[config.mk]
export PLATFORM = asap7
export DESIGN_NAME = fetch_stage
export DESIGN_NICKNAME = d
export VERILOG_FILES = /design/src/rtl/fetch_stage.sv
export SDC_FILE = /design/constraint.sdc
export NUM_CORES = 1
export LEC_CHECK = 0
export BUFFER_PORTS_ARGS = -buffer_cell BUFx2_ASAP7_75t_R
export CAP_MARGIN = 20
export CORE_ASPECT_RATIO = 0.6
export CORE_MARGIN = 2
export CORE_UTILIZATION = 40
export CORNER = TC
export CTS_CLUSTER_DIAMETER = 20
export CTS_CLUSTER_SIZE = 24
export DETAILED_ROUTE_END_ITERATION = 6
export PLACE_DENSITY_LB_ADDON = 0.05
export SYNTH_ARGS = -nofsm -noshare
export SYNTH_HDL_FRONTEND = slang
export SYNTH_SLANG_ARGS = --single-unit
[constraint.sdc]
# times in ps, capacitances in fF
create_clock -name clk -period 380 [get_ports clk]
set_clock_uncertainty 5 [all_clocks]
set_input_delay 0 -clock clk [delete_from_list [all_inputs] [get_ports clk]]
set_output_delay 0 -clock clk [all_outputs]
set_load 2 [all_outputs]
[src/rtl/fetch_stage.sv]
// IF stage of the 5-stage MIPS core: PC register, I-cache fetch sequencer and IF/ID register.
// Cache misses hold the PC; a redirect taken during a miss is parked until the stale word returns.
module fetch_stage #(
    parameter logic [31:0] RESET_PC = 32'h0000_0000,
    parameter logic [31:0] NOP_INST = 32'h0000_0000
) (
    input  logic        clk,
    input  logic        rst,
    input  logic        stall,
    input  logic        PCSrc,
    input  logic        IF_Flush,
    input  logic        Jump,
    input  logic        JumpR,
    input  logic [31:0] branch_target,
    input  logic [31:0] jr_target,
    output logic        ICACHE_ren,
    output logic [29:0] ICACHE_addr,
    input  logic [31:0] ICACHE_rdata,
    input  logic        ICACHE_stall,
    output logic [31:0] pc_out,
    output logic [31:0] IF_ID_inst,
    output logic [31:0] IF_ID_pc_plus4,
    output logic        IF_ID_valid
);
    typedef enum logic [1:0] {ST_RUN, ST_MISS, ST_KILL} state_t;

    state_t      r_state, w_state_next;
    logic [31:0] r_pc, w_pc_next;
    logic [31:0] r_inst, w_inst_next;
    logic [31:0] r_pc4, w_pc4_next;
    logic        r_valid, w_valid_next;
    logic        r_ren;
    logic [31:0] r_pend_tgt, w_pend_tgt_next;
    logic        r_pend_vld, w_pend_vld_next;

    logic        w_redirect;
    logic [31:0] w_target_raw;
    logic [31:0] w_target;
    logic [31:0] w_pc_plus4;

    // Redirects seen under a load-use stall are dropped; ID presents them again afterwards.
    assign w_redirect   = (JumpR | Jump | PCSrc) & ~stall;
    assign w_target_raw = JumpR ? jr_target :
                          Jump  ? {r_pc4[31:28], r_inst[25:0], 2'b00} :
                                  branch_target;
    assign w_target     = w_target_raw & 32'hFFFF_FFFC;
    assign w_pc_plus4   = r_pc + 32'd4;

    always_comb begin
        w_state_next    = r_state;
        w_pc_next       = r_pc;
        w_inst_next     = r_inst;
        w_pc4_next      = r_pc4;
        w_valid_next    = r_valid;
        w_pend_tgt_next = r_pend_tgt;
        w_pend_vld_next = r_pend_vld;
        if (r_ren) begin
            if (ICACHE_stall) begin
                if (!stall) begin
                    w_inst_next  = NOP_INST;
                    w_pc4_next   = 32'd0;
                    w_valid_next = 1'b0;
                end
                if (w_redirect) begin
                    w_pend_tgt_next = w_target;
                    w_pend_vld_next = 1'b1;
                    w_state_next    = ST_KILL;
                end else if (r_state == ST_RUN) begin
                    w_state_next = ST_MISS;
                end
            end else if (r_state == ST_KILL) begin
                // The word returned here belongs to the abandoned path.
                w_pc_next       = w_redirect ? w_target : (r_pend_vld ? r_pend_tgt : r_pc);
                w_pend_vld_next = 1'b0;
                w_state_next    = ST_RUN;
                if (!stall) begin
                    w_inst_next  = NOP_INST;
                    w_pc4_next   = 32'd0;
                    w_valid_next = 1'b0;
                end
            end else begin
                w_state_next = ST_RUN;
                if (!stall) begin
                    if (w_redirect || IF_Flush) begin
                        w_pc_next    = w_redirect ? w_target : w_pc_plus4;
                        w_inst_next  = NOP_INST;
                        w_pc4_next   = 32'd0;
                        w_valid_next = 1'b0;
                    end else begin
                        w_pc_next    = w_pc_plus4;
                        w_inst_next  = ICACHE_rdata;
                        w_pc4_next   = w_pc_plus4;
                        w_valid_next = 1'b1;
                    end
                end
            end
        end
    end

    always_ff @(posedge clk) begin
        if (rst) begin
            r_state    <= ST_RUN;
            r_pc       <= RESET_PC;
            r_inst     <= NOP_INST;
            r_pc4      <= 32'd0;
            r_valid    <= 1'b0;
            r_ren      <= 1'b0;
            r_pend_tgt <= 32'd0;
            r_pend_vld <= 1'b0;
        end else begin
            r_state    <= w_state_next;
            r_pc       <= w_pc_next;
            r_inst     <= w_inst_next;
            r_pc4      <= w_pc4_next;
            r_valid    <= w_valid_next;
            r_ren      <= 1'b1;
            r_pend_tgt <= w_pend_tgt_next;
            r_pend_vld <= w_pend_vld_next;
        end
    end

    assign ICACHE_ren     = r_ren;
    assign ICACHE_addr    = r_pc[31:2];
    assign pc_out         = r_pc;
    assign IF_ID_inst     = r_inst;
    assign IF_ID_pc_plus4 = r_pc4;
    assign IF_ID_valid    = r_valid;
endmodule
==> impl_results.md, run 1 <==
* Status: complete, no violations
* Top cell type's share of synthesized area at 0.327
* Die width at 25.9 µm
* CTS tree: done
* Final nets at approximately 1300
* Core footprint at 283 µm²
* Ys Warns at 1
* Most numerous cell in the Yosys netlist: INVx1
* Die Footprint at 444 µm²
* Seq/Total Area, Yosys at 0.327
* CTS Buf Count at 17
* Slew Limit Fails at 0
* Tot GR Track Use at 0.0915
* Worst Setup End Kind: flip-flop
* Pre-antenna DRT Iters at 4
* Pin count of the biggest net entering global routing at 68
* Setup TNS at 0 ps
* Async SR Flop Fraction at 0
* Iter 0 DRT Violations at 150
* Max FO, Critical Path at 9
* Distinct cells, synth at 38
* Initial Utilization at 0.407
* First-pass GRT wire length at 5060 µm
* H-tree Lvls at 4
* Synth Instances at 935
* # IOs at roughly 230
* GPL Wtd Cong at slightly below 0.6
* Setup WS pre-CTS at 42.8 ps
* Combinational share of power at 0.158
* Worst Tran Pin Value at 124 ps
* Hpwl dp at between 2000 and 3000 µm
* Routed WL at around 3500 µm
* Ys flop type: DFFHQNx1
* Antenna diodes at 0
* Leak pwr at 144 nW
* Worst Path Arrival at a little over 400 ps
* Crit path time final at 340 ps
* Final Cycle Share at 0.895
* PortBufs at 225
* Area Overhead vs Synth at 26.7%
* Top post-synthesis cells by count: INVx1 (139), DFFHQNx1 (129), AND2x2 (116), BUFx2 (96), OR2x2 (61)
* Average size of a mapped cell at 0.123 µm²
* Internal Power at 0.882 mW
* Synth area leader: DFFHQNx1
* Vias in the first global route at 8366
* Sw power at roughly 0.28 mW
* Worst-skew pair later-pin latency at 81 ps
* Unrepaired setup endpoints after global routing: false
* CP required at 445 ps
* Max clock buf depth at 2
* Worst setup SP type: flip-flop
* Hold_ws at ~3.5 ps
* Pwr dens at 8010 mW/mm²
* PnR worst setup slack at 39.8 ps
* Peak supply drop at 5070 µV
* Vias per cell at 7.06
* Net Sw Frac at 0.244
* WL/cell at about 2.6 µm
* Seq cells post-synth at 129
* Max Cap Viol at 0
* Synth area leaders: DFFHQNx1 (33%), AND2x2 (8.8%), OA31x2 (7.6%), BUFx2 (6.1%), INVx1 (5.3%)
* Total global routing overflow at 0
* Layout cell share with drive strength beyond 1 at 0.582
* Clk pwr share at 0.471
* Synthesized area at roughly 120 µm²
* Worst rel slew slack at 0.611
* Final setup vio count at 0
* Final hold viol count at 0
* Class of the most critical setup path: reg2reg
* Achievable Freq at between 2 and 3 GHz
* Clock transition at the registers of the reported paths at 12 ps
* Reg2Reg Depth at 5
* ANT nets after route at 0
* DRC viols at 0
* Die extent in y at 17.1 µm
* FP Rows at 48
* Flop pwr share at 0.371
* Setup bufs post-CTS at 0
* Worst min path class: in2reg
* Clk root buf: BUFx8
* Via count at 9501
* TritonCTS sink count at 129
* Worst hold path stage count at 6
-- worst max-delay path, stage by stage (launching register included) --
cell and delay, ps:
DFFHQNx1 61, OR5x1 79, OR4x1 59, OR4x2 60, OA211x2 38, OR3x1 27
-- cell families (layout without fill, tap and decap cells) --
kind of cell	after synthesis	count (layout)	synth area share
xor+xnor	11	11	0.0155
other cells	1	2	0.000380
simple gates	313	313	0.246
compound gates	242	242	0.293
flops	129	129	0.327
buf+inv	239	553	0.118
-- through the flow --
stage / utilization / total power [mW] / cell area [µm²] / std cells
floorplan: - / 0.567 / 115 / 936
global placement: 0.456 / 0.608 / 129 / 1180
detailed placement: 0.456 / 0.608 / 129 / 1180
CTS: 0.515 / 1.17 / 146 / 1346
global route: 0.515 / 1.20 / 146 / 1346
finish: 0.515 / 1.17 / 146 / 1346
-- layout make-up --
class	count	area, µm²
clock buffers	30	6.82
clock inverters	2	0.146
tie cells	2	0.0875
inverters	139	6.11
repair buffers	382	28.4
multi-input cells	566	63.8
well taps	96	2.80
fillers	1533	137
flip-flops and latches	129	37.6
-- power groups by stage --
stage,registers (mW),clock network (mW),logic (mW)
global route,0.433,0.569,0.194
CTS,0.433,0.554,0.186
detailed placement,0.443,0,0.165
global placement,0.443,0,0.164
finish,0.433,0.549,0.185
floorplan,0.441,0,0.125
-- repair_timing --
| item | 4_1_cts | 5_1_grt |
|---|---|---|
| resized for setup | 0 | 0 |
| endpoints found under the hold margin | 57 | 0 |
| hold buffers | 134 | 0 |
-- metal layers --
metal	track usage	wire, µm	vias up	share of wire
M1	-	-	3756	-
M2	0.228	1570	5018	0.45
M3	0.140	1300	580	0.38
M4	0.0554	423	145	0.12
M5	0.0305	160	2	0.046
M6	0.000412	1	0	0.00029
M7	0	0	-	0
-- sequential cells by signal, indices dropped and copies added (netlist names) --
| register | cells |
|---|---|
| IF_ID_inst | 32 |
| IF_ID_pc_plus4 | 32 |
| pc_out | 30 |
| r_pend_tgt | 30 |
| r_state | 2 |
| ICACHE_ren | 1 |
| IF_ID_valid | 1 |
| r_pend_vld | 1 |
-- cells in the final DEF, fill, tap and decap left out, drive strengths merged, types with 31 or more instances in the layout --
cell type,instances
OA211,42
INV,141
OA31,40
DFFHQN,129
AND2,116
AND3,42
BUF,412
OR2,61
OA21,31
AO22,40
-- path summary, 6_finish.rpt --
kind	startpoint	endpoint	slack [ps]
hold reg to reg	IF_ID_pc_plus4[0]$_SDFFE_PP0P_	IF_ID_pc_plus4[0]$_SDFFE_PP0P_	56
setup / recovery	pc_out[6]$_SDFFE_PP0P_	IF_ID_pc_plus4[31]$_SDFFE_PP0P_	40
setup reg to reg	pc_out[6]$_SDFFE_PP0P_	IF_ID_pc_plus4[31]$_SDFFE_PP0P_	40
hold / removal	ICACHE_rdata[20]	IF_ID_inst[20]$_SDFFE_PP0P_	3
(Power assumes the default switching activity.)
==> run 2: changes to the inputs <==
--- a/config.mk
+++ b/config.mk
@@ -14,7 +14,7 @@
 export CTS_CLUSTER_DIAMETER = 20
 export CTS_CLUSTER_SIZE = 24
 export DETAILED_ROUTE_END_ITERATION = 6
-export PLACE_DENSITY_LB_ADDON = 0.05
+export PLACE_DENSITY_LB_ADDON = 0.25
 export SYNTH_ARGS = -nofsm -noshare
 export SYNTH_HDL_FRONTEND = slang
 export SYNTH_SLANG_ARGS = --single-unit
==> constraint.sdc (replaced) <==
# times in ps, capacitances in fF
create_clock -name clk -period 360 [get_ports clk]
set_clock_uncertainty 5 [all_clocks]
set_input_delay 0 -clock clk [delete_from_list [all_inputs] [get_ports clk]]
set_output_delay 0 -clock clk [all_outputs]
set_load 2 [all_outputs]
==> impl_results.md, run 2 (same netlist as run 1, synthesis figures left out) <==
* Top routing layer used: M5
* Combinational share of power at 0.158 (about the same)
* Worst Setup End Kind: flip-flop
* First-pass GRT wire length at 5060 µm (+0.16%)
* Delay of the slowest critical-path stage at 68 ps (-11 ps)
* Hpwl dp at 2560 µm (-0.68%)
* Worst hold path stage count at 5 (-1)
* Area Overhead vs Synth at 27.3%
* Max clock buf depth at 2 (unchanged)
* Slew Limit Fails at 0 (unchanged)
* Worst rel slew slack at 0.675 (+0.0632)
* Clk pwr share at 0.477 (+0.006)
* CTS tree: done
* Max Cap Viol at 0 (unchanged)
* Clock transition at the registers of the reported paths at 12 ps (about the same)
* Class of the most critical setup path: reg2reg
* Via count at 9629 (+1.3%)
* PortBufs at 225 (unchanged)
* Pin count of the biggest net entering global routing at 65 (-4.4%)
* TritonCTS sink count at 129 (unchanged)
* Vias per cell at 7.14 (+1.1%)
* Worst setup SP type: flip-flop
* Worst path slowest cell: OR5x1
* Initial Utilization at 0.407 (unchanged)
* Setup TNS at 0 ps (unchanged)
* Sw power at 0.302 mW (+6.0%)
* Net Sw Frac at 0.242 (-0.00240)
* Crit path time final at 331 ps (-8.77 ps)
* FP Rows at 48 (unchanged)
* Clk root buf: BUFx8
* Achievable Freq at 3.02 GHz (+2.6%)
* M3 WL at 1310 µm (+0.69%)
* # IOs at 232 (unchanged)
* Die extent in y at 17.1 µm (unchanged)
* Most frequent cells in the layout: BUFx2 (360), INVx1 (138), DFFHQNx1 (129)
* Most common cell after layout, fill and taps aside: BUFx2
* Pre-antenna DRT Iters at 4 (unchanged)
* Wire length on M4 at 523 µm (+24%)
* Vias in the first global route at 8673 (+3.7%)
* ANT nets after route at 0 (unchanged)
* Total global routing overflow at 0 (unchanged)
* CP cell instances: OR5x1, OR4x1, BUFx3, OR2x2, OA211x2, OA21x2
* RR Startpoint: pc_out[5]$_SDFFE_PP0P_
* Routed WL at 3440 µm (-0.61%)
* Reg2Reg Depth at 6 (+1)
* Antenna diodes at 0 (unchanged)
* Tot GR Track Use at 0.0908 (-0.000750)
* Worst-skew pair later-pin latency at 79 ps (-2 ps)
* CP required at 426 ps (-19 ps)
* Die Footprint at 444 µm² (unchanged)
* Pwr dens at 8530 mW/mm² (+6.5%)
* Flop pwr share at 0.365 (-0.006)
* Status: complete, no violations
* Iter 0 DRT Violations at 184 (+23%)
* Leak pwr at 146 nW (+1.3%)
* WL/cell at 2.55 µm (-0.83%)
* Worst Path Arrival at 397 ps (-8 ps)
* Peak supply drop at 7770 µV (+53%)
* GPL Wtd Cong at 0.587 (+1.8%)
* CP startpoint: pc_out[5]$_SDFFE_PP0P_
* Final hold viol count at 0 (unchanged)
* Worst min path class: in2reg
* H-tree Lvls at 4 (unchanged)
* Internal Power at 0.947 mW (+7.4%)
* Final Cycle Share at 0.921 (+0.0254)
* Core footprint at 283 µm² (unchanged)
* Unrepaired setup endpoints after global routing: false
* Layout cell share with drive strength beyond 1 at 0.583 (+0.00100)
* # fillers at 1514 (-1.2%)
* Final nets at 1347 (+0.45%)
* Worst Tran Pin Value at 104 ps (-20.2 ps)
* Setup bufs post-CTS at 0 (unchanged)
* Die width at 25.9 µm (unchanged)
* Max FO, Critical Path at 7 (-2)
* DRC viols at 0 (unchanged)
* CTS Buf Count at 17 (unchanged)
* WL M2 at 1480 µm (-6.1%)
* HP Start: branch_target[19]
* Hold_ws at 3.26 ps (-0.229 ps)
* Final setup vio count at 0 (unchanged)
run 2: power by group through the flow:
stage	combinational (mW)	clock, mW	sequential [mW]
floorplan	0.132	0	0.466
global placement	0.175	0	0.467
detailed placement	0.176	0	0.467
CTS	0.198	0.600	0.456
global route	0.207	0.614	0.457
finish	0.197	0.595	0.456
run 2: stage by stage:
step / setup WS (ps) / utilization / instance area, µm² / cells / power [mW]
detailed placement: 38.6 / 0.459 / 130 / 1188 / 0.643
global route: 23.3 / 0.518 / 146 / 1349 / 1.28
finish: 28.6 / 0.518 / 146 / 1349 / 1.25
global placement: 39.1 / 0.459 / 130 / 1188 / 0.642
CTS: 32.4 / 0.518 / 146 / 1349 / 1.25
floorplan: 38.8 / - / 115 / 936 / 0.598
run 2: metal layers:
layer / GRT usage / vias to the layer above
M7: 0 / -
M6: 0 / 0
M5: 0.0228 / 0
M4: 0.0664 / 133
M3: 0.144 / 638
M2: 0.217 / 5094
M1: - / 3764
run 2: worst paths after layout:
check | endpoint | slack (ps)
worst min register to register | IF_ID_pc_plus4[0]$_SDFFE_PP0P_ | 57
worst min-delay path | pc_out[19]$_SDFFE_PP0P_ | 3
worst max-delay path | IF_ID_pc_plus4[27]$_SDFFE_PP0P_ | 29
worst max register to register | IF_ID_pc_plus4[27]$_SDFFE_PP0P_ | 29
run 2: cell type report:
type | count | area, µm² | area share
multi-input cells | 566 | 63.8 | 0.435
clock inverters | 2 | 0.146 | 0.000995
clock buffers | 27 | 6.93 | 0.0473
inverters | 139 | 6.11 | 0.0417
tie cells | 2 | 0.0875 | 0.000597
well taps | 96 | 2.80 | 0.0191
repair buffers | 388 | 29.0 | 0.198
flip-flops and latches | 129 | 37.6 | 0.257
run 2: repair_timing:
| item | in CTS | in global routing |
|---|---|---|
| hold buffers | 132 | 0 |
| gates resized for setup | 0 | 0 |
| hold endpoints to repair | 60 | 0 |
run 2: critical path: cells and delay by family, from the launching register on:
family          cells  cell delay (ps)
flops               1               55
compound gates      2               62
buf+inv             1               38
simple gates        3              160
==> run 3: changes to the inputs <==
--- a/config.mk
+++ b/config.mk
@@ -5,6 +5,7 @@
 export SDC_FILE = /design/constraint.sdc
 export NUM_CORES = 1
 export LEC_CHECK = 0
+export ABC_AREA = 1
 export BUFFER_PORTS_ARGS = -buffer_cell BUFx2_ASAP7_75t_R
 export CAP_MARGIN = 20
 export CORE_ASPECT_RATIO = 0.6
@@ -14,6 +15,7 @@
 export CTS_CLUSTER_DIAMETER = 20
 export CTS_CLUSTER_SIZE = 24
 export DETAILED_ROUTE_END_ITERATION = 6
+export HOLD_SLACK_MARGIN = 3.0
 export PLACE_DENSITY_LB_ADDON = 0.25
 export SYNTH_ARGS = -nofsm -noshare
 export SYNTH_HDL_FRONTEND = slang
==> constraint.sdc (replaced) <==
# times in ps, capacitances in fF
create_clock -name clk -period 270 [get_ports clk]
set_clock_uncertainty 5 [all_clocks]
set_input_delay 0 -clock clk [delete_from_list [all_inputs] [get_ports clk]]
set_output_delay 0 -clock clk [all_outputs]
set_load 2 [all_outputs]
==> impl_results.md, run 3 <==
* Vias in the first global route at 10500 (+21%)
* Clock transition at the registers of the reported paths at 13 ps (about the same)
* ANT nets after route at 0 (unchanged)
* Worst Tran Pin Value at 200 ps (+95.8 ps)
* Reg2Reg Depth at 9 (+3)
* Status: finished, violations left
* H-tree Lvls at 4 (unchanged)
* Max Cap Viol at 0 (unchanged)
* HP Start: JumpR
* CTS Buf Count at 17 (unchanged)
* Seq cells post-synth at 129 (unchanged)
* Final hold viol count at 0 (unchanged)
* RR Startpoint: r_state[0]$_SDFFE_PP0P_
* Worst setup SP type: flip-flop
* First-pass GRT wire length at 5640 µm (+11%)
* Layout cell share with drive strength beyond 1 at 0.465 (-0.118)
* Synthesized area at 126 µm² (+9.5%)
* Total chip power at 1.78 mW (+43%)
* Worst Path Arrival at 343 ps (-54 ps)
* XOR/XNOR Fraction of Synth Area at 0.0178 (+0.00236)
* Pin count of the biggest net entering global routing at 70 (+7.7%)
* Ys Warns at 1 (unchanged)
* Routed WL at 3870 µm (+12%)
* Leak pwr at 181 nW (+24%)
* GPL Wtd Cong at 0.575 (-2.1%)
* Failing checks: setup timing
* Worst min path class: in2reg
* DRC viols at 0 (unchanged)
* Max clock buf depth at 2 (unchanged)
* Async SR Flop Fraction at 0 (unchanged)
* Hold_ws at 1.52 ps (-1.74 ps)
* Ys flop type: DFFHQNx1
* Worst rel slew slack at 0.375 (-0.299)
* FP Rows at 50 (+4.2%)
* Average size of a mapped cell at 0.118 µm² (-4.2%)
* Die width at 26.9 µm (+3.9%)
* Pwr dens at 9660 mW/mm² (+13%)
* Initial Utilization at 0.409 (+0.00178)
* Final Cycle Share at 1.09 (+0.172)
* Tot GR Track Use at 0.0929 (+0.00215)
* Placed Cells at 1359 (+14%)
* PortBufs at 225 (unchanged)
* Antenna diodes at 0 (unchanged)
* Worst Hold Path EP: pc_out[8]$_SDFFE_PP0P_
* Top post-synthesis cells by count: NAND2x1 (176), INVx1 (143), NOR2x1 (139), DFFHQNx1 (129), AOI21x1 (125)
* Simple-gate share of the synthesized area at 0.287 (+0.0414)
* Seq/Total Area, Yosys at 0.299 (-0.0285)
* Largest family of logic cells by synthesized area: simple AND/OR/NAND/NOR gates
* Crit path time final at 295 ps (-36.4 ps)
* Pre-antenna DRT Iters at 3 (-1)
* Class of the most critical setup path: reg2reg
* CP required at 318 ps (-108 ps)
* TritonCTS sink count at 129 (unchanged)
* Iter 0 DRT Violations at 167 (-9.2%)
* Setup WS pre-CTS at -6.92 ps (-45.5 ps)
* Area Overhead vs Synth at 46.4%
* # IOs at 232 (unchanged)
* Core footprint at 308 µm² (+9.1%)
* Non-Filler Instances at 1730 (+28%)
* Achievable Freq at 3.39 GHz (+12%)
* Worst Setup End Kind: flip-flop
* Max FO, Critical Path at 13 (+6)
* Distinct cells, synth at 26 (-32%)
* Vias per cell at 6.55 (-8.3%)
* Critical R2R Capture: IF_ID_pc_plus4[24]$_SDFFE_PP0P_
* Most numerous cell in the Yosys netlist: NAND2x1
* Post-synthesis adder-cell area fraction at 0 (unchanged)
* Slew Limit Fails at 0 (unchanged)
* Worst hold path stage count at 8 (+3)
* Total global routing overflow at 0 (unchanged)
* Synth area leaders: DFFHQNx1 (30%), NAND2x1 (12%), AOI21x1 (12%), NOR2x1 (9.7%), OAI21x1 (5.2%)
* Peak supply drop at 5410 µV (-30%)
* Clk root buf: BUFx8
* # fillers at 1569 (+3.6%)
* PnR worst setup slack at -25.1 ps (-53.6 ps)
* Unrepaired setup endpoints after global routing: true
* Complex-gate fraction of the synthesized area at 0.283 (-0.0105)
* Synth area leader: DFFHQNx1
* Final nets at 1721 (+28%)
* Via count at 11300 (+18%)
* Most common cell after layout, fill and taps aside: BUFx2
* Final setup vio count at 89 (+89)
* Hpwl dp at 2670 µm (+4.2%)
* Synth Instances at 1069 (+14%)
* Worst-skew pair later-pin latency at 88 ps (+9 ps)
* Top cell type's share of synthesized area at 0.299 (-0.0285)
* Die extent in y at 17.7 µm (+3.6%)
* CTS tree: done
* WL/cell at 2.24 µm (-12%)
* Flop-to-flop setup slack at -25 ps (-54 ps)
* Most frequent cells in the layout: BUFx2 (531), INVx1 (142), NAND2x1 (140)
* Die Footprint at 478 µm² (+7.7%)
## run 3: kinds of logic (layout without fill, tap and decap cells)
| group | after synthesis | in the layout |
|---|---|---|
| and+or+nand+nor | 387 | 387 |
| other | 1 | 2 |
| DFF | 129 | 129 |
| buffers and inverters | 244 | 804 |
| xor gates and xnor gates | 14 | 14 |
| AOI/OAI and AO/OA | 294 | 294 |
## run 3: worst max-delay path by stage
stage                       startpoint                              end  slack, ps  cells past startpoint
2_1_floorplan  r_state[0]$_SDFFE_PP0P_   IF_ID_pc_plus4[0]$_SDFFE_PP0P_        0.7                      8
3_3_place_gp   r_state[0]$_SDFFE_PP0P_  IF_ID_pc_plus4[30]$_SDFFE_PP0P_         -5                      8
3_5_place_dp   r_state[0]$_SDFFE_PP0P_   IF_ID_pc_plus4[1]$_SDFFE_PP0P_         -7                      7
4_1_cts        r_state[0]$_SDFFE_PP0P_      IF_ID_inst[25]$_SDFFE_PP0P_         -4                      9
5_1_grt        r_state[0]$_SDFFE_PP0P_  IF_ID_pc_plus4[29]$_SDFFE_PP0P_        -30                      9
6_report       r_state[0]$_SDFFE_PP0P_  IF_ID_pc_plus4[24]$_SDFFE_PP0P_        -25                      9
## run 3: layout make-up
cell class | count | area [µm²] | share of cell area
sequential | 129 | 37.6 | 0.204
timing repair buffer | 626 | 52.4 | 0.284
multi-input combinational | 695 | 77.9 | 0.423
clock inverter | 2 | 0.146 | 0.000791
inverter | 146 | 6.47 | 0.0351
tie | 2 | 0.0875 | 0.000474
clock buffer | 30 | 6.87 | 0.0372
tap | 100 | 2.92 | 0.0158
## run 3: worst max-delay path: stages (launching register included)
cell and delay [ps]:
DFFHQNx1 52, INVx1 17, NOR2x1 21, OA21x2 35, AO21x1 29, NAND2x2 16, BUFx3 24, BUFx12f 20
NAND2x1 16, AOI21x1 13
## run 3: report_power, final
part / total (mW) / internal, mW / switching, mW
Sequential: 0.609 / 0.596 / 0.0133
Combinational: 0.388 / 0.183 / 0.206
Clock: 0.783 / 0.520 / 0.263
Total: 1.78 / 1.30 / 0.482
## run 3: what timing repair did
action | CTS | global route
setup endpoints to repair | 68 | 115
gates resized for setup | 9 | 86
hold buffers | 281 | 20
pin swaps | 2 | 16
gates cloned | 5 | 7
endpoints found under the hold margin | 115 | 34
setup buffers | 5 | 22
## run 3: per-stage QoR
step / cell area (µm²) / util / TNS [ps]
after floorplan: 126 / - / 0
after global placement: 145 / 0.470 / -56.4
after detailed placement: 145 / 0.470 / -132
after CTS: 175 / 0.566 / -103
after global routing: 184 / 0.598 / -1855
final: 184 / 0.598 / -1022
## run 3: routing by layer
metal / GRT usage / wire, µm
M7: 0 / 0
M6: 0 / 0
M5: 0.0329 / 195
M4: 0.0359 / 358
M3: 0.182 / 1860
M2: 0.202 / 1460
